$ cat src/rtl/i2s_source_scheduler.sv
// Frame-paced sample scheduler feeding the I2S transmitter.
// Arbitrates stream/chime sources with a click-free gain ramp.
`timescale 1ns/1ps
module i2s_source_scheduler #(
  parameter int WIDTH          = 24,
  parameter int RAMP_LOG2      = 4,
  parameter int UNDERRUN_LIMIT = 8
) (
  input  logic             clk,
  input  logic             rst_n,
  input  logic             frame_tick,
  input  logic             mute_req,
  input  logic [WIDTH-1:0] strm_data,
  input  logic             strm_valid,
  output logic             strm_ready,
  input  logic [WIDTH-1:0] chime_data,
  input  logic             chime_valid,
  output logic             chime_ready,
  output logic [WIDTH-1:0] sample_out,
  output logic [1:0]       active_src,
  output logic             underrun,
  output logic [7:0]       underrun_cnt
);

  localparam int GW = RAMP_LOG2 + 1;
  localparam int PW = WIDTH + RAMP_LOG2 + 1;
  localparam logic [GW-1:0] G_MAX = GW'(1 << RAMP_LOG2);

  localparam logic [1:0] S_MUTED = 2'd0;
  localparam logic [1:0] S_UP    = 2'd1;
  localparam logic [1:0] S_PLAY  = 2'd2;
  localparam logic [1:0] S_DOWN  = 2'd3;

  localparam logic SRC_STRM  = 1'b0;
  localparam logic SRC_CHIME = 1'b1;

  logic [1:0]       state, state_n;
  logic [GW-1:0]    g, g_n;
  logic             cur_src, src_n;
  logic [WIDTH-1:0] held, held_n;
  logic [7:0]       starve, starve_n;

  logic             is_muted;
  logic             cur_valid;
  logic [WIDTH-1:0] cur_data;
  logic             desired;
  logic             starved;
  logic             leave;
  logic signed [PW-1:0] held_x;
  logic signed [PW-1:0] g_x;
  logic signed [PW-1:0] prod;
  logic [WIDTH-1:0] out_n;

  assign is_muted  = (state == S_MUTED);
  assign cur_valid = cur_src ? chime_valid : strm_valid;
  assign cur_data  = cur_src ? chime_data : strm_data;
  assign desired   = chime_valid ? SRC_CHIME : SRC_STRM;
  assign starved   = !is_muted && !cur_valid;

  // Muted keeps draining the stream so it stays real-time
  assign strm_ready  = rst_n & frame_tick
                     & (is_muted | (cur_src == SRC_STRM));
  assign chime_ready = rst_n & frame_tick
                     & !is_muted & (cur_src == SRC_CHIME);

  // Next-state, gain and held-sample selection for one frame
  always_comb begin
    state_n  = state;
    g_n      = g;
    src_n    = cur_src;
    held_n   = held;
    starve_n = starve;
    if (!is_muted) begin
      if (cur_valid) begin
        held_n   = cur_data;
        starve_n = '0;
      end else if (starve != 8'hFF) begin
        starve_n = starve + 8'd1;
      end
    end
    leave = mute_req || (desired != cur_src)
         || (starve_n >= 8'(UNDERRUN_LIMIT));
    unique case (state)
      S_MUTED: begin
        g_n = '0;
        if (!mute_req && (chime_valid || strm_valid)) begin
          src_n    = desired;
          starve_n = '0;
          state_n  = S_UP;
        end
      end
      S_UP: begin
        if (leave) begin
          g_n     = (g == '0) ? '0 : g - GW'(1);
          state_n = (g <= GW'(1)) ? S_MUTED : S_DOWN;
        end else begin
          g_n = g + GW'(1);
          if (g + GW'(1) == G_MAX) state_n = S_PLAY;
        end
      end
      S_PLAY: begin
        if (leave) begin
          g_n     = g - GW'(1);
          state_n = S_DOWN;
        end
      end
      S_DOWN: begin
        g_n = g - GW'(1);
        if (g == GW'(1)) state_n = S_MUTED;
      end
      default: begin
        g_n     = '0;
        state_n = S_MUTED;
      end
    endcase
  end

  // Signed gain multiply, floor via arithmetic shift
  always_comb begin
    held_x = {{(PW-WIDTH){held_n[WIDTH-1]}}, held_n};
    g_x    = {{(PW-GW){1'b0}}, g_n};
    prod   = held_x * g_x;
    out_n  = WIDTH'(prod >>> RAMP_LOG2);
  end

  // Frame-tick state update and underrun bookkeeping
  always_ff @(posedge clk or negedge rst_n) begin
    if (!rst_n) begin
      state        <= S_MUTED;
      g            <= '0;
      cur_src      <= SRC_STRM;
      held         <= '0;
      starve       <= '0;
      sample_out   <= '0;
      active_src   <= 2'd0;
      underrun     <= 1'b0;
      underrun_cnt <= 8'd0;
    end else begin
      underrun <= frame_tick && starved;
      if (frame_tick) begin
        state      <= state_n;
        g          <= g_n;
        cur_src    <= src_n;
        held       <= held_n;
        starve     <= starve_n;
        sample_out <= out_n;
        if (state_n == S_MUTED)
          active_src <= 2'd0;
        else
          active_src <= src_n ? 2'd2 : 2'd1;
        if (starved && underrun_cnt != 8'hFF)
          underrun_cnt <= underrun_cnt + 8'd1;
      end
    end
  end

endmodule

$ cat config.mk
export PLATFORM = asap7
export DESIGN_NAME = i2s_source_scheduler
export DESIGN_NICKNAME = d
export VERILOG_FILES = /design/src/rtl/i2s_source_scheduler.sv
export SDC_FILE = /design/constraint.sdc
export NUM_CORES = 1
export LEC_CHECK = 0
export ABC_AREA = 1
export ABC_CLOCK_PERIOD_IN_PS = 1554
export BUFFER_PORTS_ARGS = -buffer_cell BUFx2_ASAP7_75t_R
export CAP_MARGIN = 0
export CORE_MARGIN = 2.5
export CORE_UTILIZATION = 67
export CORNER = BC
export DETAILED_ROUTE_END_ITERATION = 16
export PLACE_DENSITY = 0.95
export SYNTH_ARGS = -nofsm -noshare
export SYNTH_HDL_FRONTEND = slang
export SYNTH_SLANG_ARGS = --single-unit
$ cat constraint.sdc
# times in ps, capacitances in fF
create_clock -name clk -period 1554 [get_ports clk]
set_clock_uncertainty 10 [all_clocks]
set_input_delay 388.5 -clock clk [delete_from_list [all_inputs] [get_ports clk]]
set_output_delay 388.5 -clock clk [all_outputs]
set_load 5 [all_outputs]
==> impl_results.rst, run 1 <==
.. list-table::
   :header-rows: 1

   * - Metric
     - Value
   * - Setup Viol. Count Final
     - 0
   * - Number of hold buffers added after CTS
     - 0
   * - # IOs
     - 91
   * - Detailed router's first-iteration violation count
     - 209
   * - Overall die area
     - 382 um^2
   * - Final slew viol count
     - 0
   * - Remaining DRCs
     - 0
   * - Register-to-register setup slack
     - 732 ps
   * - Standard cell core area
     - 207 um^2
   * - Via density per instance
     - 7.00
   * - Length of the first detailed-routing pass in iterations
     - 4
   * - Tot GR Track Use
     - 0.0889
   * - Floorplan row count
     - 53
   * - Layout area overhead
     - 7.54%
   * - Arrival time reported for the critical path endpoint
     - 1069 ps
   * - First-pass GRT wire length
     - 4630 um
   * - Critical Path Start Type
     - input port
   * - Run status
     - finished, final reports clean
   * - Tightest slew margin relative to the limit
     - 0.350
   * - Number of levels in the clock H-tree
     - 3
   * - Critical path class
     - input port to flip-flop
   * - Number of nets with antenna violations after detailed routing
     - 0
   * - Clk pin slew, worst setup/hold paths
     - 18 ps
   * - Sink Count
     - 75
   * - Post-route fraction of the period consumed by the critical path
     - 0.672
   * - Async S/R FF share, synth
     - 1.00
   * - Min cycle time layout
     - 1045 ps
   * - Number of buffer cells added on primary ports
     - 90
   * - Die Ht
     - 19.5 um
   * - Tightest Pin Transition
     - 208 ps
   * - Die span in x
     - 19.5 um
   * - CTS Buf Count
     - 9
   * - Gates resized, CTS repair
     - 0
   * - Max-capacitance violation count
     - 0
   * - Sequential share of the synthesized area
     - 0.201
   * - TritonCTS clock tree
     - built
   * - Worst slack on hold paths
     - 30.1 ps
   * - Register bit count reported by yosys
     - 75
   * - Detailed-placement wirelength estimate
     - 2390 um
   * - WL/cell
     - 1.90 um
   * - Number of warnings reported in the yosys synthesis log
     - 1
   * - Nets
     - 1484
   * - Combined area of all synthesized cells
     - 142 um^2
   * - Mean Syn Cell Area
     - 0.114 um^2
   * - Fraction of layout cells with a size suffix above 1
     - 0.252
   * - Number of endpoints with negative hold slack in the final report
     - 0
   * - Predominant post-synthesis flop cell
     - DFFASRHQNx1_ASAP7_75t_R
   * - Worst EP required
     - 1578 ps
   * - Number of distinct library cell variants in the gate-level netlist after synthesis
     - 44
   * - Unrepaired setup endpoints after global routing
     - false
   * - Overflow left after global routing
     - 0
   * - Cell count after synthesis
     - 1240
   * - Routability congestion estimate from global placement
     - 0.612
   * - Cell chosen for the clock root
     - BUFx4_ASAP7_75t_R
   * - Clock Path Buffers
     - 2
   * - Maximum net fanout on the critical path
     - 34
   * - Fill cells
     - 1014
   * - Total negative slack for setup checks
     - 0 ps
   * - Number of post-CTS setup repair buffers
     - 0
   * - Routed vias
     - 10300
   * - Via count of the first global-routing pass
     - 9741
   * - Critical path endpoint category
     - flip-flop
   * - Sum of routed wire length over all layers
     - 2810 um
   * - Clock Latency Late Sink
     - 49 ps
   * - Largest net degree at the start of global routing
     - 55
   * - Hold crit path type
     - flip-flop to flip-flop
   * - Number of antenna cells inserted
     - 0
   * - Initial core utilization
     - 0.685
   * - Maximum operating frequency
     - 0.957 GHz
==> metal layers <==
layer / part of all wire / wire, um / global-route usage / up-vias
M6: 0 / 0 / 0 / 0
M2: 0.32 / 902 / 0.191 / 5627
M7: 0 / 0 / 0 / -
M3: 0.50 / 1420 / 0.185 / 748
M4: 0.15 / 423 / 0.0357 / 57
M1: - / - / - / 3905
M5: 0.023 / 64 / 0.0185 / 2
==> Yosys cell counts (2+ instances only) <==
library cell             number  area, um^2
DFFASRHQNx1_ASAP7_75t_R      75        28.4
BUFx6f_ASAP7_75t_R            3       0.437
AND2x2_ASAP7_75t_R           97        8.49
NAND3x2_ASAP7_75t_R           2       0.583
OA21x2_ASAP7_75t_R           22        2.25
AO21x1_ASAP7_75t_R          143        12.5
OAI22x1_ASAP7_75t_R           2       0.292
INVx2_ASAP7_75t_R             5       0.292
NAND2x2_ASAP7_75t_R           9        1.31
BUFx2_ASAP7_75t_R            46        3.35
AO22x1_ASAP7_75t_R            5       0.656
AOI22x1_ASAP7_75t_R           3       0.437
NAND3x1_ASAP7_75t_R          12        1.92
INVx1_ASAP7_75t_R           207        9.05
OAI21x1_ASAP7_75t_R          60        7.00
AOI21x1_ASAP7_75t_R          67        7.81
NOR2x1_ASAP7_75t_R          199        17.4
NOR3x1_ASAP7_75t_R            6       0.962
AND3x1_ASAP7_75t_R           12        1.05
AO32x1_ASAP7_75t_R            7       0.816
BUFx3_ASAP7_75t_R             2       0.175
FAx1_ASAP7_75t_R             63        12.9
OR4x1_ASAP7_75t_R             3       0.306
NAND2x1_ASAP7_75t_R          80        7.00
OR3x1_ASAP7_75t_R             2       0.175
INVx3_ASAP7_75t_R             3       0.219
OA211x2_ASAP7_75t_R           4       0.467
NOR2x2_ASAP7_75t_R            8        1.17
OR2x2_ASAP7_75t_R             3       0.262
XNOR2x2_ASAP7_75t_R          15        2.41
XOR2x2_ASAP7_75t_R           62        9.94
==> final timing paths <==
kind	start	to	cells past startpoint
setup / recovery	chime_valid	sample_out[20]$_DFFE_PN0P_	28
hold / removal	sample_out[0]$_DFFE_PN0P_	sample_out[0]$_DFFE_PN0P_	1
hold reg to reg	sample_out[0]$_DFFE_PN0P_	sample_out[0]$_DFFE_PN0P_	1
min in group asynchronous	rst_n	starve[6]$_DFFE_PN0P_	1
max in group asynchronous	rst_n	sample_out[9]$_DFFE_PN0P_	2
setup reg to reg	cur_src$_DFFE_PN0P_	sample_out[20]$_DFFE_PN0P_	29
==> cells by family (layout without fill, tap and decap cells) <==
logic type               Yosys count  count (layout)  synth area share
AO/OA/AOI/OAI                    318             318             0.234
XOR/XNOR                          77              77            0.0871
adder cells (fa/ha/maj)           64              64            0.0916
buffers and inverters            269             325            0.0976
flip-flops                        75              75             0.201
other                              1              75          0.000308
AND/OR/NAND/NOR                  436             436             0.289
==> cell type report <==
class,instances,area (um^2),area share
multi-input cells,895,99.5,0.652
well taps,106,3.09,0.0203
inverters,218,9.89,0.0648
flip-flops and latches,75,28.4,0.186
clock inverters,2,0.146,0.000956
tie cells,75,3.28,0.0215
repair buffers,93,6.82,0.0448
clock buffers,12,1.34,0.00880
==> placed cells by master (no fill, tap or decap), types with 3 or more instances in the layout <==
cell	n
OA211x2_ASAP7_75t_R	4
OAI21x1_ASAP7_75t_R	60
AND2x2_ASAP7_75t_R	97
AO22x1_ASAP7_75t_R	5
XNOR2x2_ASAP7_75t_R	15
NOR2x1_ASAP7_75t_R	199
DFFASRHQNx1_ASAP7_75t_R	75
BUFx2_ASAP7_75t_R	91
INVx2_ASAP7_75t_R	6
OR2x2_ASAP7_75t_R	3
TIEHIx1_ASAP7_75t_R	75
BUFx4_ASAP7_75t_R	9
AO32x1_ASAP7_75t_R	7
INVx1_ASAP7_75t_R	206
AOI21x1_ASAP7_75t_R	67
OA21x2_ASAP7_75t_R	22
OR4x1_ASAP7_75t_R	3
NOR3x1_ASAP7_75t_R	6
AOI22x1_ASAP7_75t_R	3
FAx1_ASAP7_75t_R	63
AO21x1_ASAP7_75t_R	143
XOR2x2_ASAP7_75t_R	62
INVx3_ASAP7_75t_R	5
AND3x1_ASAP7_75t_R	12
BUFx3_ASAP7_75t_R	3
NAND3x1_ASAP7_75t_R	12
NOR2x2_ASAP7_75t_R	8
NAND2x2_ASAP7_75t_R	9
NAND2x1_ASAP7_75t_R	80
==> critical path, stage by stage <==
cell and delay (ps):
BUFx2_ASAP7_75t_R 16, NAND2x2_ASAP7_75t_R 16, NAND2x2_ASAP7_75t_R 18, AND2x4_ASAP7_75t_R 27, INVx3_ASAP7_75t_R 33, OAI21x1_ASAP7_75t_R 18
NOR2x1_ASAP7_75t_R 15, NOR2x2_ASAP7_75t_R 18, NAND2x2_ASAP7_75t_R 26, AND3x1_ASAP7_75t_R 27, NOR3x1_ASAP7_75t_R 16, INVx1_ASAP7_75t_R 12
NAND2x1_ASAP7_75t_R 31, INVx1_ASAP7_75t_R 61, NOR2x1_ASAP7_75t_R 27, FAx1_ASAP7_75t_R 36, INVx1_ASAP7_75t_R 13, FAx1_ASAP7_75t_R 30
INVx1_ASAP7_75t_R 14, FAx1_ASAP7_75t_R 53, XOR2x2_ASAP7_75t_R 39, AND2x2_ASAP7_75t_R 19, AO21x1_ASAP7_75t_R 18, AO221x1_ASAP7_75t_R 25
AOI21x1_ASAP7_75t_R 10, AOI21x1_ASAP7_75t_R 11, XNOR2x2_ASAP7_75t_R 26, OAI21x1_ASAP7_75t_R 8
==> metrics by stage <==
stage,util,setup slack [ps],std cells,cell area (um^2)
after floorplan,-,598,1314,145
after global placement,0.729,482,1462,151
after detailed placement,0.729,466,1462,151
after CTS,0.736,518,1476,152
after global routing,0.736,486,1476,152
final,0.736,509,1476,152
==> flip-flops by register name, summed over array words and instances, names as in the netlist <==
signal / count
sample_out: 24
underrun_cnt: 8
state: 2
starve: 8
underrun: 1
cur_src: 1
g: 5
held: 24
active_src: 2
Power of run 1 is left out: the tool's default activity adds up to more than one toggle a clock period on the data nets, which glitch-free logic cannot reach.
==> run 2, diff against run 1 <==
- ABC_CLOCK_PERIOD_IN_PS: 1554 -> 850
- CORE_UTILIZATION: 67 -> 56
- PLACE_DENSITY: 0.95 -> 0.88
- clock period: 1554 -> 850 ps (I/O delays scaled with it)
==> run 2 against run 1 <==
Effect of this change: cell count up 1.4%; register-to-register slack lost 610 ps; count of clock-buffer cells in the layout is 2 lower; critical path depth is 1 lower; hold slack worse by 2.2 ps; cell area up 0.80%; die area rose by 14%; worst setup slack got worse by 440 ps; first-iteration DRC count increased by 12%; via count down 1.9%; utilization shrank 12 points; global-route usage fell by 1.0 points.
==> impl_results.rst, run 2 (synthesized netlist as in run 1, its figures left out) <==
.. list-table::
   :header-rows: 1

   * - Metric
     - Value
   * - Run status
     - finished, final reports clean
   * - Sink Count
     - 75 (unchanged)
   * - Maximum net fanout on the critical path
     - 12 (-65%)
   * - Placement-stage worst setup slack
     - 26.3 ps (-440 ps)
   * - Total routed wire length on the M2 layer
     - 961 um (+6.5%)
   * - Endpoint, Worst Hold
     - sample_out[12]$_DFFE_PN0P_
   * - Hold crit path type
     - flip-flop to flip-flop
   * - Register-to-register setup slack
     - 120 ps (-613 ps)
   * - Crit-path leading delay family
     - simple AND/OR/NAND/NOR gates
   * - # IOs
     - 91 (unchanged)
   * - Clock Latency Late Sink
     - 50 ps (about the same)
   * - Number of instances on the worst hold path
     - 1 (unchanged)
   * - WL/cell
     - 1.87 um (-1.9%)
   * - Tightest slew margin relative to the limit
     - 0.383 (+0.0328)
   * - Startpoint of the worst register-to-register path
     - cur_src$_DFFE_PN0P_
   * - Routed length on M3
     - 1360 um (-3.9%)
   * - Commonest non-fill, non-tap cell in the layout
     - INVx1_ASAP7_75t_R
   * - Maximum operating frequency
     - 1.28 GHz
   * - Tightest Pin Transition
     - 197 ps (-10.5 ps)
   * - Number of post-CTS setup repair buffers
     - 0 (unchanged)
   * - Buffers and inverters on the worst path
     - 5 (-1)
   * - Number of hold buffers added after CTS
     - 0 (unchanged)
   * - CTS Buf Count
     - 9 (unchanged)
   * - Routability congestion estimate from global placement
     - 0.621 (+1.5%)
   * - Via density per instance
     - 6.78 (-3.2%)
   * - Routed vias
     - 10100 (-1.9%)
   * - Arrival time reported for the critical path endpoint
     - 803 ps (-265 ps)
   * - Die span in x
     - 20.9 um (+7.0%)
   * - Max-capacitance violation count
     - 0 (unchanged)
   * - Fraction of layout cells with a size suffix above 1
     - 0.257 (+0.00542)
   * - Largest registers
     - held: 24 flops, sample_out: 24 flops
   * - Number of antenna cells inserted
     - 0 (unchanged)
   * - Detailed-placement wirelength estimate
     - 2400 um (+0.17%)
   * - Reg-to-reg endpoint
     - sample_out[20]$_DFFE_PN0P_
   * - Most used cells in the layout excluding fill and tap cells
     - INVx1_ASAP7_75t_R (206), NOR2x1_ASAP7_75t_R (199), AO21x1_ASAP7_75t_R (143)
   * - Overall die area
     - 437 um^2 (+14%)
   * - Cell chosen for the clock root
     - BUFx4_ASAP7_75t_R
   * - Critical path class
     - input port to flip-flop
   * - Cell with the biggest individual delay on the critical path
     - FAx1_ASAP7_75t_R
   * - Initial core utilization
     - 0.572 (-0.112)
   * - Slack of the critical path
     - 70.2 ps (-439 ps)
   * - Standard cell core area
     - 248 um^2 (+20%)
   * - Clk pin slew, worst setup/hold paths
     - 19 ps (+2 ps)
   * - Post-route fraction of the period consumed by the critical path
     - 0.917
   * - Critical path endpoint category
     - flip-flop
   * - Number of endpoints with negative hold slack in the final report
     - 0 (unchanged)
   * - Overflow left after global routing
     - 0 (unchanged)
   * - Sequential Area
     - 28.4 um^2 (unchanged)
   * - Floorplan row count
     - 58 (+9.4%)
   * - Fill cells
     - 1264 (+25%)
   * - Number of levels in the clock H-tree
     - 3 (unchanged)
   * - Largest net degree at the start of global routing
     - 54 (-1.8%)
   * - Placed Cells incl. Taps
     - 1480 (+1.2%)
   * - M4 routed WL
     - 422 um (-0.24%)
   * - Number of nets with antenna violations after detailed routing
     - 0 (unchanged)
   * - Worst EP required
     - 874 ps (-704 ps)
   * - Detailed router's first-iteration violation count
     - 235 (+12%)
   * - Remaining DRCs
     - 0 (unchanged)
   * - First-pass GRT wire length
     - 4600 um (-0.65%)
   * - Die Ht
     - 20.9 um (+7.0%)
   * - Via count of the first global-routing pass
     - 9468 (-2.8%)
   * - Tot GR Track Use
     - 0.0789 (-0.00999)
   * - Critical Path Start Type
     - input port
   * - Setup Viol. Count Final
     - 0 (unchanged)
   * - Clock Path Buffers
     - 2 (unchanged)
   * - Start point of the worst min-delay path
     - sample_out[12]$_DFFE_PN0P_
   * - TritonCTS clock tree
     - built
   * - Sum of routed wire length over all layers
     - 2790 um (-0.60%)
   * - Area taken by multi-input logic gates
     - 99.5 um^2 (unchanged)
   * - Total negative slack for setup checks
     - 0 ps (unchanged)
   * - Nets
     - 1492 (+0.54%)
   * - Gates resized, CTS repair
     - 0 (unchanged)
   * - Final slew viol count
     - 0 (unchanged)
   * - Layout area overhead
     - 8.40%
   * - Worst stage delay on the critical path
     - 52 ps (-9 ps)
   * - Length of the first detailed-routing pass in iterations
     - 3 (-1)
   * - Register-to-Register Path Depth
     - 28 (-3.4%)
   * - Non-filler cells in the finished layout
     - 1496 (+1.4%)
   * - Min cycle time layout
     - 780 ps
   * - Number of buffer cells added on primary ports
     - 90 (unchanged)
   * - Unrepaired setup endpoints after global routing
     - false
run 2: cell count changes in the layout (fill, tap and decap cells not counted):
| cell | change |
|---|---|
| INVx4_ASAP7_75t_R | +3 |
| BUFx12_ASAP7_75t_R | +1 |
| BUFx2_ASAP7_75t_R | -1 |
| BUFx8_ASAP7_75t_R | -2 |
| INVx3_ASAP7_75t_R | -2 |
| INVx5_ASAP7_75t_R | +3 |
| BUFx3_ASAP7_75t_R | +8 |
run 2: cell type report:
class / count / area share
Sequential cell: 75 / 0.185
Clock inverter: 6 / 0.00370
Timing Repair Buffer: 101 / 0.0489
Multi-Input combinational cell: 895 / 0.647
Clock buffer: 10 / 0.00749
Tap cell: 116 / 0.0220
Tie cell: 75 / 0.0213
Inverter: 218 / 0.0643
run 2: worst max-delay path by stage:
stage,cells past startpoint,slack [ps],endpoint,start
6_report,27,70,sample_out[20]$_DFFE_PN0P_,chime_valid
5_1_grt,27,53,sample_out[20]$_DFFE_PN0P_,chime_valid
4_1_cts,27,79,sample_out[20]$_DFFE_PN0P_,chime_valid
3_5_place_dp,27,26,sample_out[20]$_DFFE_PN0P_,chime_valid
3_3_place_gp,27,36,sample_out[20]$_DFFE_PN0P_,chime_valid
2_1_floorplan,28,70,sample_out[20]$_DFFE_PN0P_,strm_valid
run 2: metal layers:
layer | vias to the layer above | share of wire | track usage
M3 | 660 | 0.49 | 0.159
M4 | 42 | 0.15 | 0.0333
M7 | - | 0 | 0
M5 | 2 | 0.016 | 0.0120
M6 | 0 | 0 | 0
M1 | 3921 | - | -
M2 | 5520 | 0.34 | 0.180
run 2: stage by stage:
step | hold slack, ps | area [um^2] | utilization
detailed placement | 28.2 | 152 | 0.613
floorplan | 26.9 | 145 | -
finish | 28.0 | 154 | 0.620
global placement | 28.3 | 152 | 0.613
global route | 29.8 | 154 | 0.620
CTS | 28.2 | 154 | 0.620
Power of run 2 is left out for the same reason.
==> run 3, diff against run 2 <==
- CORE_UTILIZATION: 56 -> 29
- PLACE_DENSITY: 0.88 -> unset
- PLACE_DENSITY_LB_ADDON: unset -> 0.3
==> run 3 against run 2 <==
Effect of this change: non-clock buffer count grew 4; first-iteration DRC count decreased by 27%; sequential share of layout area down 0.34 points; critical path depth grew 1; via count up 0.26%; global-route usage decreased by 2.4 points; cell count rose by 3.3%; sequential cell count stayed put.
==> impl_results.rst, run 3 (synthesized netlist as in run 1, its figures left out) <==
.. list-table::
   :header-rows: 1

   * - Metric
     - Value
   * - Run status
     - finished, final reports clean
   * - Largest net degree at the start of global routing
     - 51 (-5.6%)
   * - Sum of routed wire length over all layers
     - 3260 um (+17%)
   * - Largest registers
     - held: 24 flops, sample_out: 24 flops
   * - Number of levels in the clock H-tree
     - 3 (unchanged)
   * - Number of hold buffers added after CTS
     - 0 (unchanged)
   * - Setup Viol. Count Final
     - 0 (unchanged)
   * - Floorplan row count
     - 81 (+40%)
   * - # IOs
     - 91 (unchanged)
   * - Number of nets with antenna violations after detailed routing
     - 0 (unchanged)
   * - Cell chosen for the clock root
     - BUFx8_ASAP7_75t_R
   * - Tightest Pin Transition
     - 205 ps (+7.46 ps)
   * - Min cycle time layout
     - 787 ps (+7.37 ps)
   * - Initial core utilization
     - 0.294 (-0.278)
   * - Routability congestion estimate from global placement
     - 0.564 (-9.1%)
   * - CTS Buf Count
     - 9 (unchanged)
   * - Layout area overhead
     - 10.4%
   * - Number of endpoints with negative hold slack in the final report
     - 0 (unchanged)
   * - TritonCTS clock tree
     - built
   * - Clock Path Buffers
     - 2 (unchanged)
   * - Clk pin slew, worst setup/hold paths
     - 13 ps (-6 ps)
   * - Maximum operating frequency
     - 1.27 GHz (-0.94%)
   * - Nets
     - 1496 (+0.27%)
   * - Final core utilization
     - 0.325 (-0.295)
   * - Die span in x
     - 27.1 um (+30%)
   * - Die Ht
     - 27.1 um (+30%)
   * - Max-capacitance violation count
     - 0 (unchanged)
   * - Overall die area
     - 735 um^2 (+68%)
   * - Clock Latency Late Sink
     - 45 ps (-5 ps)
   * - Length of the first detailed-routing pass in iterations
     - 4 (+1)
   * - Non-filler cells in the finished layout
     - 1546 (+3.3%)
   * - Fraction of layout cells with a size suffix above 1
     - 0.259 (+0.00215)
   * - Worst EP required
     - 867 ps (-7 ps)
   * - Hold crit path type
     - flip-flop to flip-flop
   * - Detailed-placement wirelength estimate
     - 2750 um (+15%)
   * - Overflow left after global routing
     - 0 (unchanged)
   * - Gates resized, CTS repair
     - 0 (unchanged)
   * - Number of buffer cells added on primary ports
     - 90 (unchanged)
   * - First-pass GRT wire length
     - 5180 um (+13%)
   * - Via density per instance
     - 6.58 (-3.0%)
   * - Tot GR Track Use
     - 0.0546 (-0.0242)
   * - WL/cell
     - 2.11 um (+13%)
   * - Placed Cells incl. Taps
     - 1530 (+3.4%)
   * - Final slew viol count
     - 0 (unchanged)
   * - Fill cells
     - 2394 (+89%)
   * - Number of antenna cells inserted
     - 0 (unchanged)
   * - Critical path endpoint category
     - flip-flop
   * - Commonest non-fill, non-tap cell in the layout
     - INVx1_ASAP7_75t_R
   * - Detailed router's first-iteration violation count
     - 172 (-27%)
   * - Standard cell core area
     - 482 um^2 (+94%)
   * - Total negative slack for setup checks
     - 0 ps (unchanged)
   * - Arrival time reported for the critical path endpoint
     - 804 ps (about the same)
   * - Sink Count
     - 75 (unchanged)
   * - Critical Path Start Type
     - input port
   * - Critical path class
     - input port to flip-flop
   * - Post-route fraction of the period consumed by the critical path
     - 0.926 (+0.00867)
   * - Routed vias
     - 10200 (+0.26%)
   * - Maximum net fanout on the critical path
     - 12 (unchanged)
   * - Unrepaired setup endpoints after global routing
     - false
   * - Tightest slew margin relative to the limit
     - 0.360 (-0.0233)
   * - Number of post-CTS setup repair buffers
     - 0 (unchanged)
   * - Most used cells in the layout excluding fill and tap cells
     - INVx1_ASAP7_75t_R (206), NOR2x1_ASAP7_75t_R (199), AO21x1_ASAP7_75t_R (143)
   * - Remaining DRCs
     - 0 (unchanged)
   * - Via count of the first global-routing pass
     - 9563 (+1.0%)
[run 3: through the flow]
stage	instance area (um^2)	setup WS [ps]	hold WS (ps)
finish	157	62.8	29.3
global route	157	39.7	31.3
CTS	157	72.6	29.7
detailed placement	154	23.5	29.5
global placement	154	31.7	28.7
floorplan	145	69.9	26.9
[run 3: layer usage]
layer	GRT usage	routed length [um]
M2	0.134	1410
M3	0.0985	1450
M4	0.0244	340
M5	0.0105	53
M6	0	0
M7	0	0
[run 3: cell type report]
class | count | area [um^2] | area share
Multi-Input combinational cell | 895 | 99.5 | 0.635
Tap cell | 162 | 4.72 | 0.0302
Tie cell | 75 | 3.28 | 0.0210
Clock inverter | 6 | 1.06 | 0.00680
Sequential cell | 75 | 28.4 | 0.182
Inverter | 218 | 9.89 | 0.0631
Timing Repair Buffer | 105 | 7.87 | 0.0503
Clock buffer | 10 | 1.81 | 0.0115
[run 3: path summary, 6_finish.rpt]
path,from,to,slack [ps],cells past startpoint
worst max-delay path,chime_valid,sample_out[19]$_DFFE_PN0P_,63,28
worst min register to register,sample_out[12]$_DFFE_PN0P_,sample_out[12]$_DFFE_PN0P_,29,1
worst min-delay path,sample_out[12]$_DFFE_PN0P_,sample_out[12]$_DFFE_PN0P_,29,1
max in group asynchronous,rst_n,sample_out[6]$_DFFE_PN0P_,548,2
worst max register to register,cur_src$_DFFE_PN0P_,sample_out[19]$_DFFE_PN0P_,129,28
min in group asynchronous,rst_n,held[14]$_DFFE_PN0P_,179,1
[run 3: worst max-delay path, cell delays in order]
cell                 delay [ps]
BUFx2_ASAP7_75t_R            16
NAND2x2_ASAP7_75t_R          17
NAND2x2_ASAP7_75t_R          17
AND2x4_ASAP7_75t_R           27
INVx3_ASAP7_75t_R            11
OAI21x1_ASAP7_75t_R          10
NOR2x1_ASAP7_75t_R           13
NOR2x2_ASAP7_75t_R           18
NAND2x2_ASAP7_75t_R          26
AND3x1_ASAP7_75t_R           27
NOR3x1_ASAP7_75t_R           17
INVx1_ASAP7_75t_R            14
NAND2x1_ASAP7_75t_R          10
BUFx3_ASAP7_75t_R            23
NAND2x1_ASAP7_75t_R          17
FAx1_ASAP7_75t_R             45
FAx1_ASAP7_75t_R             52
INVx1_ASAP7_75t_R            19
FAx1_ASAP7_75t_R             52
XOR2x2_ASAP7_75t_R           37
AND2x2_ASAP7_75t_R           17
AND2x2_ASAP7_75t_R           16
INVx1_ASAP7_75t_R             8
OAI21x1_ASAP7_75t_R          16
AOI21x1_ASAP7_75t_R          13
OAI21x1_ASAP7_75t_R          12
XNOR2x2_ASAP7_75t_R          26
OAI21x1_ASAP7_75t_R           8
Power of run 3 is left out for the same reason.
